[config.mk]
export PLATFORM = ihp-sg13g2
export DESIGN_NAME = trigger_window_readout_flat
export DESIGN_NICKNAME = d
export VERILOG_FILES = /design/src/rtl/mmaps_pkg.sv /design/src/rtl/trigger_window_readout_if.sv /design/src/rtl/trigger_window_readout_fifo.sv /design/src/rtl/trigger_window_readout.sv /design/src/flat_wrapper.sv
export SDC_FILE = /design/constraint.sdc
export NUM_CORES = 1
export LEC_CHECK = 0
export BUFFER_PORTS_ARGS = -buffer_cell sg13g2_buf_2
export CAP_MARGIN = 20
export CORE_MARGIN = 20
export CORE_UTILIZATION = 30
export DETAILED_ROUTE_END_ITERATION = 7
export PLACE_DENSITY_LB_ADDON = 0.08
export SYNTH_ARGS = -nofsm -noshare
export SYNTH_HDL_FRONTEND = slang
export SYNTH_SLANG_ARGS = --single-unit
[constraint.sdc]
create_clock -name clk -period 4.6 [get_ports clk]
set_clock_uncertainty 0.15 [all_clocks]
set_input_delay 0 -clock clk [delete_from_list [all_inputs] [get_ports clk]]
set_output_delay 0 -clock clk [all_outputs]
set_load 0.02 [all_outputs]
[src/rtl/mmaps_pkg.sv]
// Shared types and defaults for the trigger-window readout path.
package mmaps_pkg;

    localparam int unsigned SIZE_DEF   = 12;
    localparam int unsigned WIDTH_DEF  = 14;
    localparam int unsigned PRE_DEF    = 16;
    localparam int unsigned POST_DEF   = 48;
    localparam int unsigned RD_LAT_DEF = 2;
    localparam int unsigned FDEPTH_DEF = 4;

    // Each FIFO word carries two tag bits above the sample: {sof, last, data}.
    localparam int unsigned TAG_BITS     = 2;
    localparam int unsigned TAG_SOF_OFS  = 1;
    localparam int unsigned TAG_LAST_OFS = 0;

    localparam int unsigned CNT_W   = 16;
    localparam logic [CNT_W-1:0] CNT_SAT = '1;

    typedef enum logic [2:0] {
        ST_IDLE  = 3'd0,
        ST_WAIT  = 3'd1,
        ST_HDR   = 3'd2,
        ST_READ  = 3'd3,
        ST_DRAIN = 3'd4
    } state_e;

    // Saturating increment for the miss counter.
    function automatic logic [CNT_W-1:0] sat_inc(input logic [CNT_W-1:0] v);
        return (v == CNT_SAT) ? v : v + CNT_W'(1);
    endfunction

endpackage

[src/rtl/trigger_window_readout_if.sv]
// Event-builder stream: header/sample words with sof/last framing, valid/ready handshake.
interface trigger_window_readout_if
    import mmaps_pkg::*;
#(
    parameter int unsigned WIDTH = WIDTH_DEF
);
    logic [WIDTH-1:0] out_data;
    logic             out_sof;
    logic             out_last;
    logic             out_valid;
    logic             out_ready;

    modport master (
        output out_data,
        output out_sof,
        output out_last,
        output out_valid,
        input  out_ready
    );

    modport slave (
        input  out_data,
        input  out_sof,
        input  out_last,
        input  out_valid,
        output out_ready
    );
endinterface

[src/rtl/trigger_window_readout_fifo.sv]
// Small output skid FIFO; head word is presented directly, count exposed for credit.
module readout_skid_fifo #(
    parameter int unsigned DEPTH = 4,
    parameter int unsigned DW    = 16
) (
    input  logic                       clk,
    input  logic                       rst,
    input  logic                       wr_en_i,
    input  logic [DW-1:0]              wr_data_i,
    input  logic                       rd_en_i,
    output logic [DW-1:0]              rd_data_o,
    output logic                       valid_o,
    output logic [$clog2(DEPTH+1)-1:0] count_o
);
    localparam int unsigned AW = (DEPTH > 1) ? $clog2(DEPTH) : 1;
    localparam int unsigned CW = $clog2(DEPTH + 1);

    logic [DW-1:0] mem_q [DEPTH];
    logic [AW-1:0] wr_ptr_q;
    logic [AW-1:0] rd_ptr_q;
    logic [CW-1:0] count_q;
    logic          wr_ok_c;
    logic          rd_ok_c;

    function automatic logic [AW-1:0] ptr_inc(input logic [AW-1:0] p);
        return (p == AW'(DEPTH - 1)) ? '0 : p + AW'(1);
    endfunction

    // Accept writes only with space and reads only with data.
    always_comb begin
        wr_ok_c = wr_en_i && (count_q != CW'(DEPTH));
        rd_ok_c = rd_en_i && (count_q != '0);
    end

    // Storage, pointers and occupancy.
    always_ff @(posedge clk or posedge rst) begin
        if (rst) begin
            for (int i = 0; i < int'(DEPTH); i++) begin
                mem_q[i] <= '0;
            end
            wr_ptr_q <= '0;
            rd_ptr_q <= '0;
            count_q  <= '0;
        end else begin
            if (wr_ok_c) begin
                mem_q[wr_ptr_q] <= wr_data_i;
                wr_ptr_q        <= ptr_inc(wr_ptr_q);
            end
            if (rd_ok_c) begin
                rd_ptr_q <= ptr_inc(rd_ptr_q);
            end
            case ({wr_ok_c, rd_ok_c})
                2'b10:   count_q <= count_q + CW'(1);
                2'b01:   count_q <= count_q - CW'(1);
                default: count_q <= count_q;
            endcase
        end
    end

    assign rd_data_o = mem_q[rd_ptr_q];
    assign valid_o   = (count_q != '0);
    assign count_o   = count_q;

endmodule

[src/rtl/trigger_window_readout.sv]
// Trigger-window readout: latches the ring-buffer pointer on trigger, waits for POST
// samples, then streams a header plus PRE+POST samples out of the ring buffer.
module trigger_window_readout
    import mmaps_pkg::*;
#(
    parameter int unsigned SIZE   = SIZE_DEF,
    parameter int unsigned WIDTH  = WIDTH_DEF,
    parameter int unsigned PRE    = PRE_DEF,
    parameter int unsigned POST   = POST_DEF,
    parameter int unsigned RD_LAT = RD_LAT_DEF,
    parameter int unsigned FDEPTH = FDEPTH_DEF
) (
    input  logic                     clk,
    input  logic                     rst,
    input  logic                     trig,
    input  logic                     smp_wr,
    input  logic [SIZE-1:0]          rb_aout,
    output logic [SIZE-1:0]          rb_ain,
    output logic                     rb_rd_en,
    input  logic [WIDTH-1:0]         rb_dout,
    trigger_window_readout_if.master out_if,
    output logic                     busy,
    output logic [CNT_W-1:0]         trig_cnt,
    output logic [CNT_W-1:0]         miss_cnt
);
    localparam int unsigned TOTAL = PRE + POST;
    localparam int unsigned IW    = $clog2(RD_LAT + 1);
    localparam int unsigned FW    = WIDTH + TAG_BITS;
    localparam int unsigned CW    = $clog2(FDEPTH + 1);

    if (TOTAL > (2 ** SIZE) - 8) begin : g_chk_window
        $error("trigger_window_readout: PRE+POST exceeds ring-buffer capacity");
    end
    if (POST < 1) begin : g_chk_post
        $error("trigger_window_readout: POST must be at least 1");
    end
    if (RD_LAT < 2) begin : g_chk_lat
        $error("trigger_window_readout: RD_LAT must be at least 2");
    end
    if (FDEPTH < RD_LAT + 2) begin : g_chk_fdepth
        $error("trigger_window_readout: FDEPTH must be at least RD_LAT+2");
    end

    state_e           state_q,    state_d;
    logic [SIZE-1:0]  trg_ptr_q,  trg_ptr_d;
    logic [SIZE-1:0]  wait_cnt_q, wait_cnt_d;
    logic [SIZE-1:0]  iss_cnt_q,  iss_cnt_d;
    logic             busy_q,     busy_d;
    logic [CNT_W-1:0] trig_cnt_q, trig_cnt_d;
    logic [CNT_W-1:0] miss_cnt_q, miss_cnt_d;
    logic [SIZE-1:0]  rb_ain_q;
    logic             rb_rd_en_q;
    logic [RD_LAT-1:0] vld_pipe_q;
    logic [RD_LAT-1:0] last_pipe_q;

    logic             issue_c;
    logic             issue_last_c;
    logic             hdr_push_c;
    logic             credit_ok_c;
    logic [IW-1:0]    inflight_c;
    logic [SIZE-1:0]  rd_addr_c;
    logic             xfer_c;
    logic             fifo_wr_c;
    logic [FW-1:0]    fifo_wdata_c;
    logic [FW-1:0]    fifo_rdata;
    logic             fifo_valid;
    logic [CW-1:0]    fifo_cnt;

    // Reads in flight and the credit check that keeps the FIFO from overflowing.
    always_comb begin
        inflight_c = '0;
        for (int i = 0; i < int'(RD_LAT); i++) begin
            inflight_c = inflight_c + IW'(vld_pipe_q[i]);
        end
        credit_ok_c = (32'(fifo_cnt) + 32'(inflight_c)) < FDEPTH;
        rd_addr_c   = trg_ptr_q - SIZE'(PRE) + iss_cnt_q;
        xfer_c      = fifo_valid && out_if.out_ready;
    end

    // Next-state and control decode.
    always_comb begin
        state_d      = state_q;
        trg_ptr_d    = trg_ptr_q;
        wait_cnt_d   = wait_cnt_q;
        iss_cnt_d    = iss_cnt_q;
        busy_d       = busy_q;
        trig_cnt_d   = trig_cnt_q;
        miss_cnt_d   = miss_cnt_q;
        issue_c      = 1'b0;
        issue_last_c = 1'b0;
        hdr_push_c   = 1'b0;

        if (trig && (state_q != ST_IDLE)) begin
            miss_cnt_d = sat_inc(miss_cnt_q);
        end

        case (state_q)
            ST_IDLE: begin
                if (trig) begin
                    trg_ptr_d  = rb_aout;
                    trig_cnt_d = trig_cnt_q + CNT_W'(1);
                    busy_d     = 1'b1;
                    wait_cnt_d = '0;
                    state_d    = ST_WAIT;
                end
            end
            ST_WAIT: begin
                if (smp_wr) begin
                    if (wait_cnt_q == SIZE'(POST - 1)) begin
                        state_d = ST_HDR;
                    end else begin
                        wait_cnt_d = wait_cnt_q + SIZE'(1);
                    end
                end
            end
            ST_HDR: begin
                if (fifo_cnt != CW'(FDEPTH)) begin
                    hdr_push_c = 1'b1;
                    iss_cnt_d  = '0;
                    state_d    = ST_READ;
                end
            end
            ST_READ: begin
                if (credit_ok_c) begin
                    issue_c      = 1'b1;
                    issue_last_c = (iss_cnt_q == SIZE'(TOTAL - 1));
                    iss_cnt_d    = iss_cnt_q + SIZE'(1);
                    if (issue_last_c) begin
                        state_d = ST_DRAIN;
                    end
                end
            end
            ST_DRAIN: begin
                if (xfer_c && out_if.out_last) begin
                    busy_d  = 1'b0;
                    state_d = ST_IDLE;
                end
            end
            default: begin
                state_d = ST_IDLE;
            end
        endcase
    end

    // FSM state, counters and pointer registers.
    always_ff @(posedge clk or posedge rst) begin
        if (rst) begin
            state_q    <= ST_IDLE;
            trg_ptr_q  <= '0;
            wait_cnt_q <= '0;
            iss_cnt_q  <= '0;
            busy_q     <= 1'b0;
            trig_cnt_q <= '0;
            miss_cnt_q <= '0;
        end else begin
            state_q    <= state_d;
            trg_ptr_q  <= trg_ptr_d;
            wait_cnt_q <= wait_cnt_d;
            iss_cnt_q  <= iss_cnt_d;
            busy_q     <= busy_d;
            trig_cnt_q <= trig_cnt_d;
            miss_cnt_q <= miss_cnt_d;
        end
    end

    // Read address, delayed read enable and the read-latency valid/last pipeline.
    always_ff @(posedge clk or posedge rst) begin
        if (rst) begin
            rb_ain_q    <= '0;
            rb_rd_en_q  <= 1'b0;
            vld_pipe_q  <= '0;
            last_pipe_q <= '0;
        end else begin
            if (issue_c) begin
                rb_ain_q <= rd_addr_c;
            end
            rb_rd_en_q     <= vld_pipe_q[0];
            vld_pipe_q[0]  <= issue_c;
            last_pipe_q[0] <= issue_last_c;
            for (int i = 1; i < int'(RD_LAT); i++) begin
                vld_pipe_q[i]  <= vld_pipe_q[i-1];
                last_pipe_q[i] <= last_pipe_q[i-1];
            end
        end
    end

    // FIFO write source: header word in HDR, otherwise the landing ring-buffer read.
    always_comb begin
        fifo_wr_c = hdr_push_c || vld_pipe_q[RD_LAT-1];
        if (hdr_push_c) begin
            fifo_wdata_c = {1'b1, 1'b0, WIDTH'(trig_cnt_q)};
        end else begin
            fifo_wdata_c = {1'b0, last_pipe_q[RD_LAT-1], rb_dout};
        end
    end

    readout_skid_fifo #(
        .DEPTH (FDEPTH),
        .DW    (FW)
    ) u_fifo (
        .clk       (clk),
        .rst       (rst),
        .wr_en_i   (fifo_wr_c),
        .wr_data_i (fifo_wdata_c),
        .rd_en_i   (xfer_c),
        .rd_data_o (fifo_rdata),
        .valid_o   (fifo_valid),
        .count_o   (fifo_cnt)
    );

    assign out_if.out_data  = fifo_rdata[WIDTH-1:0];
    assign out_if.out_sof   = fifo_rdata[WIDTH + TAG_SOF_OFS];
    assign out_if.out_last  = fifo_rdata[WIDTH + TAG_LAST_OFS];
    assign out_if.out_valid = fifo_valid;

    assign rb_ain   = rb_ain_q;
    assign rb_rd_en = rb_rd_en_q;
    assign busy     = busy_q;
    assign trig_cnt = trig_cnt_q;
    assign miss_cnt = miss_cnt_q;

endmodule

[src/flat_wrapper.sv]
// flat-port wrapper written by rule: the top's interface ports become plain ports
module trigger_window_readout_flat import mmaps_pkg::*;
#(
    parameter int unsigned SIZE   = SIZE_DEF,
    parameter int unsigned WIDTH  = WIDTH_DEF,
    parameter int unsigned PRE    = PRE_DEF,
    parameter int unsigned POST   = POST_DEF,
    parameter int unsigned RD_LAT = RD_LAT_DEF,
    parameter int unsigned FDEPTH = FDEPTH_DEF
)
  (clk, rst, trig, smp_wr, rb_aout, rb_ain, rb_rd_en, rb_dout, busy, trig_cnt, miss_cnt, out_if_out_data, out_if_out_sof, out_if_out_last, out_if_out_valid, out_if_out_ready);
  trigger_window_readout_if #(.WIDTH(WIDTH)) out_if_i ();
  input  logic clk;
  input  logic rst;
  input  logic trig;
  input  logic smp_wr;
  input  logic [SIZE-1:0] rb_aout;
  output logic [SIZE-1:0] rb_ain;
  output logic rb_rd_en;
  input  logic [WIDTH-1:0] rb_dout;
  output logic busy;
  output logic [CNT_W-1:0] trig_cnt;
  output logic [CNT_W-1:0] miss_cnt;
  output wire logic [$bits(out_if_i.out_data)-1:0] out_if_out_data;
  output wire logic [$bits(out_if_i.out_sof)-1:0] out_if_out_sof;
  output wire logic [$bits(out_if_i.out_last)-1:0] out_if_out_last;
  output wire logic [$bits(out_if_i.out_valid)-1:0] out_if_out_valid;
  input wire logic [$bits(out_if_i.out_ready)-1:0] out_if_out_ready;
  assign out_if_out_data = out_if_i.out_data;
  assign out_if_out_sof = out_if_i.out_sof;
  assign out_if_out_last = out_if_i.out_last;
  assign out_if_out_valid = out_if_i.out_valid;
  assign out_if_i.out_ready = out_if_out_ready;
  trigger_window_readout #(.SIZE(SIZE), .WIDTH(WIDTH), .PRE(PRE), .POST(POST), .RD_LAT(RD_LAT), .FDEPTH(FDEPTH)) u_core (.clk(clk), .rst(rst), .trig(trig), .smp_wr(smp_wr), .rb_aout(rb_aout), .rb_ain(rb_ain), .rb_rd_en(rb_rd_en), .rb_dout(rb_dout), .out_if(out_if_i), .busy(busy), .trig_cnt(trig_cnt), .miss_cnt(miss_cnt));
endmodule
==> out/summary.md, run 1 <==
The die is 257.5 um wide. For this design the top-level I/O count stands at 94. The max-slew violation count came out at 0. The maximum number of pins on one net before global-route repair is 17, and the number of buffers added on ports is 93. The final setup violation count was 0; the number of buffers added to fix hold violations after cts was 31.

Timing would allow up to 449.5 MHz. For this block, the initial DRC count from the detailed router was 183. The clock passes through at most 3 buffers. For the combined area of all synthesized cells, the log shows 14190 sq um. Following the worst setup path forward leads to its endpoint at u_core.rb_ain[11]. The H-tree was split into 5 levels. The tools report the relative max-transition margin as 0.7877. Sequential cell area fraction in the yosys report: 0.5490. Count of unresolved DRC violations after routing: 0.

The routed wire length per instance came out at 29.07 um. The clock period could shrink to 2.225 ns. Counting distinct cell types in the post-synthesis netlist gives 35.

The logs give 49 for the total clock buffers created by CTS and 0 for the initial antenna violation count. The critical path is of the reg2reg type. Synthesis handed over a netlist of 757 instances. The total overflow left after global routing is 0. The vertical extent of the die was 257.5 um; the wire length after detailed routing was 27210 um. The most used flip-flop cell after synthesis is sg13g2_dfrbpq_1. The routed via count is 5799.

The worst register-to-register path begins at u_core.iss_cnt_q[2]. At the placement stage, the worst setup path has a slack of 2.370 ns. The final reports fail on max-fanout violations. The first element of the critical path is u_core.iss_cnt_q[2]. Of all nets on the critical path, the largest fanout is 8.

After filler insertion, the fill cell instance count of the layout stands at 2882. The tools report the max-fanout violation count as 1. The tools report the cell at the root of the clock tree as sg13g2_buf_8. The detailed-placement wirelength estimate is 20500 um. STA classifies the critical path startpoint as a register. The number of global-route vias before repair is 6126, and the post-synthesis net count is 788. STA classifies the critical path endpoint as a register. The final critical-path share of the clock period was 0.4836; the power density over cell area was 204.8 nW/um^2.

For this floorplan the total number of well-tap instances is 0. The tools report the initial standard-cell utilization of the core as 0.3089. The leakage power of the design was 1914 nW; the transition time at the pin with the least slew margin was 0.5323 ns.

After synthesis the netlist holds a flip-flop and latch count of 159. The tools report the die outline area as 66290 sq um. The clock slew at the register clock pins of the worst setup and hold paths works out to 0.03 ns. Setup slack on the critical path of the routed design comes to 2.375 ns. For the worst hold slack, the log shows 0.03701 ns. The run gives 2.31 ns as the arrival time reported for the critical path endpoint. Once the clock tree was built, the setup fixing pass inserted 0 buffers. The pre-antenna-repair detailed-routing pass consisted of 4 iterations. The logs give 42250 um for the global-route wire length before repair and 0 for the final hold violation count.

The number of sinks handled by clock tree synthesis is 159, and the number of gates resized after CTS is 0. Max-capacitance violation count: 0. The critical path required time is 4.69 ns, and the synthesized area divided by synthesized cell count is 18.74 sq um. Counting cells, the worst reg-to-reg path comes to 10. The run finished, with violations left. The share of post-route cells with drive strength above 1 is 0.1603.

Worst hold-check path type: in2reg. The worst reg2reg path endpoint is u_core.rb_ain[11]. The peak ir drop on the vdd network is 2.391 mV. The global routing usage summed across all routing layers is 0.05476. The number of nets in the finished design is 968. For the number of warnings issued by yosys, the log shows 1. TritonCTS built the clock tree. In this run the register-to-register setup slack is 2.38 ns.

The repair_antennas step left the layout with diodes totalling 0. The final setup TNS is 0 ns, and the via density per instance is 6.196. After floorplanning, the core was divided into 56 placement rows. The post-synthesis to final-layout area growth is 19.81%, and the insertion delay of the later-clocked pin in the worst-skew pair is 0.38 ns. Setup repair after global routing left no endpoint under its margin.

The area of the core region was 45930 sq um. The final estimated routing congestion in global placement was 0.4942; the post-route antenna net violation count was 0.
## cells in the final DEF (no fill, tap or decap), types with 19 or more instances in the layout
master / count
sg13g2_dfrbpq_1: 159
sg13g2_nor2_1: 93
sg13g2_buf_2: 93
sg13g2_a21oi_1: 79
sg13g2_xnor2_1: 62
sg13g2_buf_1: 61
sg13g2_nand2_1: 51
sg13g2_o21ai_1: 45
sg13g2_buf_8: 33
sg13g2_dlygate4sd3_1: 31
sg13g2_xor2_1: 25
sg13g2_mux2_1: 22
sg13g2_inv_1: 19
sg13g2_nand3_1: 19
## metal layers
layer	vias to the layer above	global-route usage	wire length [um]	part of all wire
Metal5	-	0	12	0.00044
Metal4	2	0	86	0.0032
Metal3	33	0.09311	12720	0.47
Metal2	2704	0.1295	14380	0.53
Metal1	3060	-	-	-
## cell families (layout without fill, tap and decap cells)
| logic type | count (synthesis) | in the layout | share of synthesized area |
|---|---|---|---|
| compound gates | 135 | 135 | 0.08913 |
| mux | 38 | 38 | 0.07110 |
| xor+xnor | 87 | 87 | 0.08900 |
| simple gates | 264 | 264 | 0.1602 |
| buf+inv | 74 | 253 | 0.04156 |
| flops | 159 | 159 | 0.5490 |
## critical path, stage by stage, from the launching register on
cell and delay (ns):
sg13g2_dfrbpq_1 0.21, sg13g2_buf_1 0.14, sg13g2_a22oi_1 0.11, sg13g2_o21ai_1 0.10, sg13g2_a221oi_1 0.46, sg13g2_nand4_1 0.36, sg13g2_and2_1 0.14, sg13g2_or4_1 0.20
sg13g2_o21ai_1 0.06, sg13g2_a21oi_1 0.08, sg13g2_nand3b_1 0.10
## sequential cells by signal, summed over array words and instances, names as in the netlist, 3 cells and up
| signal | count |
|---|---|
| u_core.u_fifo.count_o | 3 |
| u_core.miss_cnt | 16 |
| u_core.wait_cnt_q | 12 |
| u_core.iss_cnt_q | 12 |
| u_core.u_fifo.mem_q | 64 |
| u_core.state_q | 3 |
| u_core.rb_ain | 12 |
| u_core.trig_cnt | 16 |
| u_core.trg_ptr_q | 12 |
## worst min-delay path by stage
| stage | endpoint | start | depth (start not counted) |
|---|---|---|---|
| finish | u_core.trg_ptr_q[8] | rb_aout[8] | 3 |
| global route | u_core.trg_ptr_q[7] | rb_aout[7] | 3 |
| CTS | u_core.trg_ptr_q[3] | rb_aout[3] | 3 |
| detailed placement | u_core.trg_ptr_q[4] | rb_aout[4] | 3 |
| global placement | u_core.trg_ptr_q[4] | rb_aout[4] | 3 |
| floorplan | u_core.trg_ptr_q[4] | rb_aout[4] | 2 |
## power breakdown
| group | switching [mW] | internal [mW] | total (mW) |
|---|---|---|---|
| sequential | 0.0222 | 1.84 | 1.86 |
| combinational | 0.0628 | 0.0556 | 0.119 |
| clock | 0.471 | 1.03 | 1.50 |
| total | 0.556 | 2.92 | 3.48 |
## final cells by class
class / count / area, sq um / share of cell area
flip-flops and latches: 159 / 7789 / 0.4582
multi-input cells: 524 / 5810 / 0.3418
repair buffers: 185 / 1793 / 0.1055
clock buffers: 49 / 1504 / 0.08848
inverters: 18 / 97.98 / 0.005764
clock inverters: 1 / 5.443 / 0.0003202
## metrics by stage
stage                     instance area (sq um)  power, mW  std cells    util
final                                     17000      3.482        936  0.3701
after CTS                                 17000      3.506        936  0.3701
after detailed placement                  14980      1.981        855  0.3262
after floorplan                           14190      1.938        757       -
after global routing                      17000      3.583        936  0.3701
after global placement                    14980      1.980        855  0.3262
## cell usage after synthesis, types with 16 or more instances
cell type / count / area share
sg13g2_a21oi_1: 79 / 0.051
sg13g2_nor2_1: 93 / 0.048
sg13g2_xor2_1: 25 / 0.026
sg13g2_buf_1: 42 / 0.021
sg13g2_inv_1: 18 / 0.0069
sg13g2_nand2_1: 51 / 0.026
sg13g2_nor2b_1: 18 / 0.012
sg13g2_and2_1: 18 / 0.012
sg13g2_nand3_1: 19 / 0.012
sg13g2_o21ai_1: 45 / 0.029
sg13g2_xnor2_1: 62 / 0.063
sg13g2_mux2_1: 22 / 0.028
sg13g2_mux4_1: 16 / 0.043
sg13g2_dfrbpq_1: 159 / 0.55
(Power assumes the default switching activity.)
==> run 2, diff against run 1 <==
clock period = 2 ns   (was 4.6 ns; I/O delays follow)
==> out/summary.md, run 2 (same netlist as run 1, synthesis figures left out) <==
The pre-antenna-repair detailed-routing pass consisted of 4 iterations. The final critical-path share of the clock period works out to 0.9294. The congestion estimate from routability-driven global placement came to 0.4885.

STA classifies the critical path startpoint as a register. The number of global-route vias before repair was 6338. The clock passes through at most 3 buffers. The run finished, with violations left. Summed over all layers, the global routing overflow is 0. The tools report the number of non-filler instances in the completed layout as 964. TritonCTS built the clock tree.

Setup repair after global routing left no endpoint under its margin. The Metal2 routed wirelength after detailed routing was 15200 um; the routed via count was 5900. The final reports fail on max-fanout violations. The tools report the layout filler cell count as 2839. Signal routing reaches up to Metal4. The library cell used most frequently in the layout, excluding fill and tap cells, is sg13g2_dfrbpq_1. Peak ir drop on the vdd network: 12.19 mV. Port buffering added 93 buffers. Relative to the synthesized area, the layout overhead comes to 21.55%. On the final layout, the worst hold slack is 0.03298 ns. During tapcell insertion the tool placed 0 well taps. Entering global routing, the biggest net connects 17 pins. The tools report the insertion delay of the later-clocked pin in the worst-skew pair as 0.37 ns.

The run gives 0.05697 as the global routing usage summed across all routing layers. The area of the core region came out at 45930 sq um. The post-route antenna net violation count came out at 0. In the detailed route, the total length drawn on Metal4 is 198 um. The min-delay analysis places its worst path in the category in2reg. The power after layout came out at 7.996 mW.

The multi-input combinational cell area was 5821 sq um. The leakage power of the design was 1908 nW. The power density over cell area works out to 463.6 nW/um^2.

The share of post-route cells with drive strength above 1 was 0.1680; the arrival time reported for the critical path endpoint was 1.95 ns. The worst setup path is of the reg2reg kind. The iteration-0 DRC count of the detailed router was 161; the flip-flop and latch area was 7789 sq um.

Setup total negative slack on the finished layout was measured at 0 ns. The number of flip-flops in the largest register came out at 64. The worst setup path is captured at a register. Global-route wire length before repair: 43570 um. The run gives 0.8394 as the relative max-transition margin. Width of the die: 257.5 um.

The largest register by flop count is u_core.u_fifo.mem_q. The max-fanout violation count was 1; the peak fanout along the critical path was 4. The maximum level of the CTS H-tree was 5; the wire length after detailed routing was 28180 um. For the initial antenna violation count, the log shows 0. The critical path's slowest cell is sg13g2_and4_2. For the finished layout, the period the worst path requires is 1.859 ns. For the number of placed I/O pins, the log shows 94. The count of unresolved DRC violations after routing is 0. The transition time at the pin with the least slew margin was 0.4028 ns. The top cell types in the final layout, fill and taps aside, are sg13g2_dfrbpq_1 (159), sg13g2_buf_2 (98), sg13g2_nor2_1 (93). Derived from the worst setup path, the maximum achievable clock frequency is 538.0 MHz.

For this run, the post-layout net count is 996. After detailed routing, the number of vias per cell comes to 6.120. After clock tree synthesis, the clock-pin slew on the worst setup and hold paths is 0.03 ns. The largest single stage delay on the critical path is 0.22 ns.

Walking the worst path, the cells encountered are nor3_2 > and2_1 > and4_2 > and4_2 > and3_2 > and3_1 > and4_1 > nand2_2 > xnor2_1. The combined buffer and inverter count along the critical path works out to 0. The max-capacitance violation count is 0.

The max-slew violation count was 0; the final hold violation count was 0. The cell at the root of the clock tree is sg13g2_buf_8. After detailed placement, the design holds a cell count of 882.

The HPWL after detailed placement is 21390 um. The routed wire length per instance is 29.23 um, and the final setup violation count is 0. Counting stages on the worst path, the most repeated cell is sg13g2_and4_2. The repair_antennas step left the layout with diodes totalling 0. The tree built by TritonCTS fans out to 159 sinks. In this run the vertical extent of the chip is 257.5 um. Data on the critical path is required at its endpoint by 2.09 ns.

The logs give 0.3089 for the initial standard-cell utilization of the core and 66290 sq um for the die outline area. The cell family contributing the most delay on the critical path is simple AND/OR/NAND/NOR gates. Wire segments on Metal3 add up to 12780 um in the final route. The total clock buffers created by CTS is 49, and the number of rows created at floorplan is 56.
[run 2: area by class of cell]
class / count / share of cell area
Inverter: 18 / 0.005786
Clock inverter: 1 / 0.0003156
Sequential cell: 159 / 0.4517
Clock buffer: 49 / 0.08722
Timing Repair Buffer: 213 / 0.1175
Multi-Input combinational cell: 524 / 0.3375
[run 2: report_power, final]
part | internal [mW] | switching [mW]
registers | 4.23 | 0.0526
logic | 0.130 | 0.147
clock network | 2.37 | 1.07
total | 6.73 | 1.27
[run 2: layer usage]
layer	global-route usage	vias to the layer above
Metal2	0.1390	2720
Metal5	0	-
Metal4	0	0
Metal3	0.09347	58
Metal1	-	3122
[run 2: what timing repair did]
item                       CTS  global route
gates resized for setup      0             4
hold endpoints to repair   113             0
hold buffers                31             0
setup buffers                0             1
setup endpoints to repair    0             9
[run 2: worst reg2reg max path: stages (launching register included)]
cell	delay (ns)
sg13g2_dfrbpq_1	0.19
sg13g2_nor3_2	0.10
sg13g2_and2_1	0.14
sg13g2_and4_2	0.22
sg13g2_and4_2	0.22
sg13g2_and3_2	0.17
sg13g2_and3_1	0.18
sg13g2_and4_1	0.21
sg13g2_nand2_2	0.06
sg13g2_xnor2_1	0.09
[run 2: final timing paths]
path	startpoint	endpoint	slack, ns	cells past startpoint
setup / recovery	u_core.state_q[1]	u_core.trig_cnt[15]	0.14	9
hold / removal	rb_aout[5]	u_core.trg_ptr_q[5]	0.03	3
setup reg to reg	u_core.state_q[1]	u_core.trig_cnt[15]	0.14	9
hold reg to reg	u_core.last_pipe_q[0]	u_core.last_pipe_q[1]	0.04	0
max in group asynchronous	rst	u_core.iss_cnt_q[8]	0.93	6
min in group asynchronous	rst	u_core.miss_cnt[6]	0.13	3
[run 2: through the flow]
stage                 util  instance area [sq um]  setup slack [ns]
floorplan                -                  14190            0.1426
global placement    0.3311                  15210            0.1568
detailed placement  0.3311                  15210            0.1198
CTS                 0.3750                  17220            0.1180
global route        0.3755                  17250          0.005459
finish              0.3755                  17250            0.1412
==> run 3, diff against run 2 <==
SYNTH_HIERARCHICAL = 1   (was default)
==> out/summary.md, run 3 <==
The run finished, with violations left. The checks that failed: max-fanout violations. Counting the buffers created by CTS gives 49. The via density per instance was 6.127; the relative max-transition margin was 0.8536.

The wire length after detailed routing is 28440 um. Sorting the synthesized cells by how often they occur yields sg13g2_dfrbpq_1 (159), sg13g2_mux2_1 (89), sg13g2_nor2_1 (56). The flip-flop and latch count after synthesis is 159.

The first global-routing pass estimated 44090 um of wire. The capture point of the critical path is u_core/rb_ain[11]. The tree is rooted in a sg13g2_buf_8.

Fill cells in the final layout number 2935. Share of post-route cells with drive strength above 1: 0.1856. The number of global-route vias before repair came out at 6297.

The worst setup path is of the reg2reg kind. Number of rows created at floorplan: 57. The run gives 129 um as the routed length on Metal4. The tools report the worst reg2reg path endpoint as u_core/rb_ain[11]. TritonCTS built the clock tree. Summing over every cut layer, the via total after detailed routing is 5710. Power spread over the standard cell area amounts to 726.5 nW/um^2. Tracing the worst setup path back leads to its startpoint at u_core/iss_cnt_q[2]. Global routing finished with a remaining overflow of 0. For the final setup TNS, the log shows 0 ns. The run gives 0 as the number of tapcells. The final estimated routing congestion in global placement came out at 0.4974. The min-delay analysis places its worst path in the category in2reg. Hold is met by 0.01807 ns. The iteration-0 DRC count of the detailed router came out at 210.

Across the run, the number of max-cap violations was 0. For the antenna diode count, the log shows 0. For the count of unresolved DRC violations after routing, the log shows 0. A synthesized cell averages 20.51 sq um.

The analysis attributes to cell leakage a power of 1990 nW. The Metal2 routed wirelength after detailed routing came out at 15450 um. For the critical path required time, the log shows 2.08 ns.

STA classifies the critical path startpoint as a register. From synthesis to final layout, the design area changed by 20.36%. By area the synthesized netlist is led by sg13g2_dfrbpq_1 (53%), sg13g2_mux2_1 (11%), sg13g2_xnor2_1 (5.1%). The worst-case reg-to-reg path depth was 10. 94 I/O pins were placed.

Synthesis produced 717 cells. The smallest clock period supported by the final layout is computed as 1.869 ns. More flip-flops sit in one register than any other, and that register is u_core/u_fifo/mem_q. The number of nets in the finished design came out at 964. The tools report the post-synthesis net count as 748. The register with the most flip-flops in the layout has 64 of them. The logs give 0.02637 ns for the setup slack after placement and 0.3091 for the initial standard-cell utilization of the core. The peak fanout along the critical path is 6, and the post-route antenna net violation count is 0. Summed over all nets, the half-perimeter wirelength after detailed placement is 21240 um. CTS saw 159 sinks. The initial antenna violation count was 0; the area share of the largest cell type after synthesis was 0.5297. The logs give 0.13 ns for the flop-to-flop setup slack and 0 for the max-slew violation count. The maximum level of the CTS H-tree is 5, and the wire length on Metal3 is 12860 um. The cell taking the most area after synthesis was sg13g2_dfrbpq_1. Across the VDD grid, the largest voltage drop is 29.13 mV. After detailed routing, the average wire length per cell comes to 30.52 um. After clock tree synthesis, the clock-pin slew on the worst setup and hold paths is 0.03 ns. Leading cell type in the layout, fill and taps excluded: sg13g2_dfrbpq_1.

Overall power consumption after layout is estimated at 12.86 mW. The logs give 39 for the number of unique standard cell types used by synthesis and 1.95 ns for the arrival time reported for the critical path endpoint. Entering global routing, the biggest net connects 17 pins. The first detailed-routing pass ran for 4 iterations. The worst hold path begins at rb_aout[1]. Setup violations remaining at the end of the flow were counted as 0. The tools report the number of warnings issued by yosys as 5. The most common cell in the synthesized netlist is sg13g2_dfrbpq_1.

The clock passes through at most 3 buffers. STA classifies the critical path endpoint as a register. In the synthesized netlist the dominant register cell turns out to be sg13g2_dfrbpq_1. The logs give 0.1308 ns for the post-route worst setup slack and 0 for the final hold violation count. The top cell types in the final layout, fill and taps aside, are sg13g2_dfrbpq_1 (157), sg13g2_buf_2 (102), sg13g2_mux2_1 (89). The floorplan step defined a die boundary enclosing 68320 sq um. For this run, the top clock speed supported by timing is 535.0 MHz. In this run the horizontal extent of the chip is 261.4 um. Max-fanout violation count: 1. The area of the core region was 47570 sq um. The tools report the global routing usage summed across all routing layers as 0.05550.

Startpoint of the worst register-to-register path: u_core/iss_cnt_q[2]. In this run the cell area of the synthesized design comes to 14700 sq um. The final critical-path share of the clock period is 0.9346, and the sequential cell area fraction in the yosys report is 0.5297. The vertical extent of the die is 261.4 um, and the insertion delay of the later-clocked pin in the worst-skew pair is 0.37 ns. Setup repair after global routing left no endpoint under its margin. Port buffering added 93 buffers. At the pin with the least slew margin, the transition time is 0.3672 ns.
-- run 3: cell count changes after synthesis, moves of 7 or more --
cell            before  now
sg13g2_mux2_1       22   89
sg13g2_nand3_1      19   28
sg13g2_and2_1       18   10
sg13g2_o21ai_1      45   38
sg13g2_nor2b_1      18   11
sg13g2_xnor2_1      62   52
sg13g2_nand4_1      13    6
sg13g2_buf_1        42   23
sg13g2_nor2_1       93   56
sg13g2_nor3_1        9   17
sg13g2_a21oi_1      79   22
-- run 3: per-stage QoR --
stage	utilization	cells	area, sq um
6_report	0.3720	932	17700
5_1_grt	0.3720	932	17700
4_1_cts	0.3712	930	17660
3_5_place_dp	0.3278	846	15590
3_3_place_gp	0.3278	846	15590
2_1_floorplan	-	717	14700
-- run 3: power breakdown --
part,internal (mW),switching (mW)
clock network,2.37,1.08
registers,5.81,0.524
logic,1.60,1.47
total,9.79,3.07
-- run 3: worst min-delay path by stage --
stage | to | slack, ns | cells after the start
6_report | u_core/trg_ptr_q[1] | 0.02 | 4
5_1_grt | u_core/trg_ptr_q[6] | 0.007 | 3
4_1_cts | u_core/trg_ptr_q[1] | 0.003 | 4
3_5_place_dp | u_core/trg_ptr_q[5] | 0.01 | 3
3_3_place_gp | u_core/trg_ptr_q[4] | 0.01 | 3
2_1_floorplan | u_core/trg_ptr_q[1] | -0.05 | 2
-- run 3: kinds of logic after synthesis --
kind of cell / count (synthesis) / share of synthesized area
flops: 159 / 0.5297
simple gates: 222 / 0.1336
mux: 105 / 0.1513
buf+inv: 71 / 0.05109
xor+xnor: 82 / 0.08095
compound gates: 78 / 0.05330
-- run 3: routing by layer --
layer / track usage / share of wire
Metal2: 0.1360 / 0.54
Metal3: 0.09070 / 0.45
Metal4: 0 / 0.0045
Metal5: 0 / 0
-- run 3: area by class of cell --
type / count / area, sq um / share of cell area
Timing Repair Buffer: 214 / 2103 / 0.1188
Multi-Input combinational cell: 487 / 6171 / 0.3487
Clock buffer: 49 / 1504 / 0.08499
Sequential cell: 159 / 7793 / 0.4403
Clock inverter: 1 / 5.443 / 0.0003076
Inverter: 22 / 121.6 / 0.006869
-- run 3: critical path, cell delays in order (launching register included) --
cell	delay [ns]
sg13g2_dfrbpq_1	0.21
sg13g2_buf_1	0.13
sg13g2_nand2_1	0.06
sg13g2_a221oi_1	0.07
sg13g2_or4_1	0.26
sg13g2_nor2b_2	0.11
sg13g2_nand2_1	0.08
sg13g2_nor4_1	0.17
sg13g2_or4_1	0.19
sg13g2_mux2_1	0.18
sg13g2_nor4_2	0.12
-- run 3: timing repair --
action / in CTS / in global routing
gates resized for setup: 0 / 6
setup buffers: 0 / 1
setup endpoints to repair: 0 / 5
hold endpoints to repair: 105 / 1
hold buffers: 34 / 1
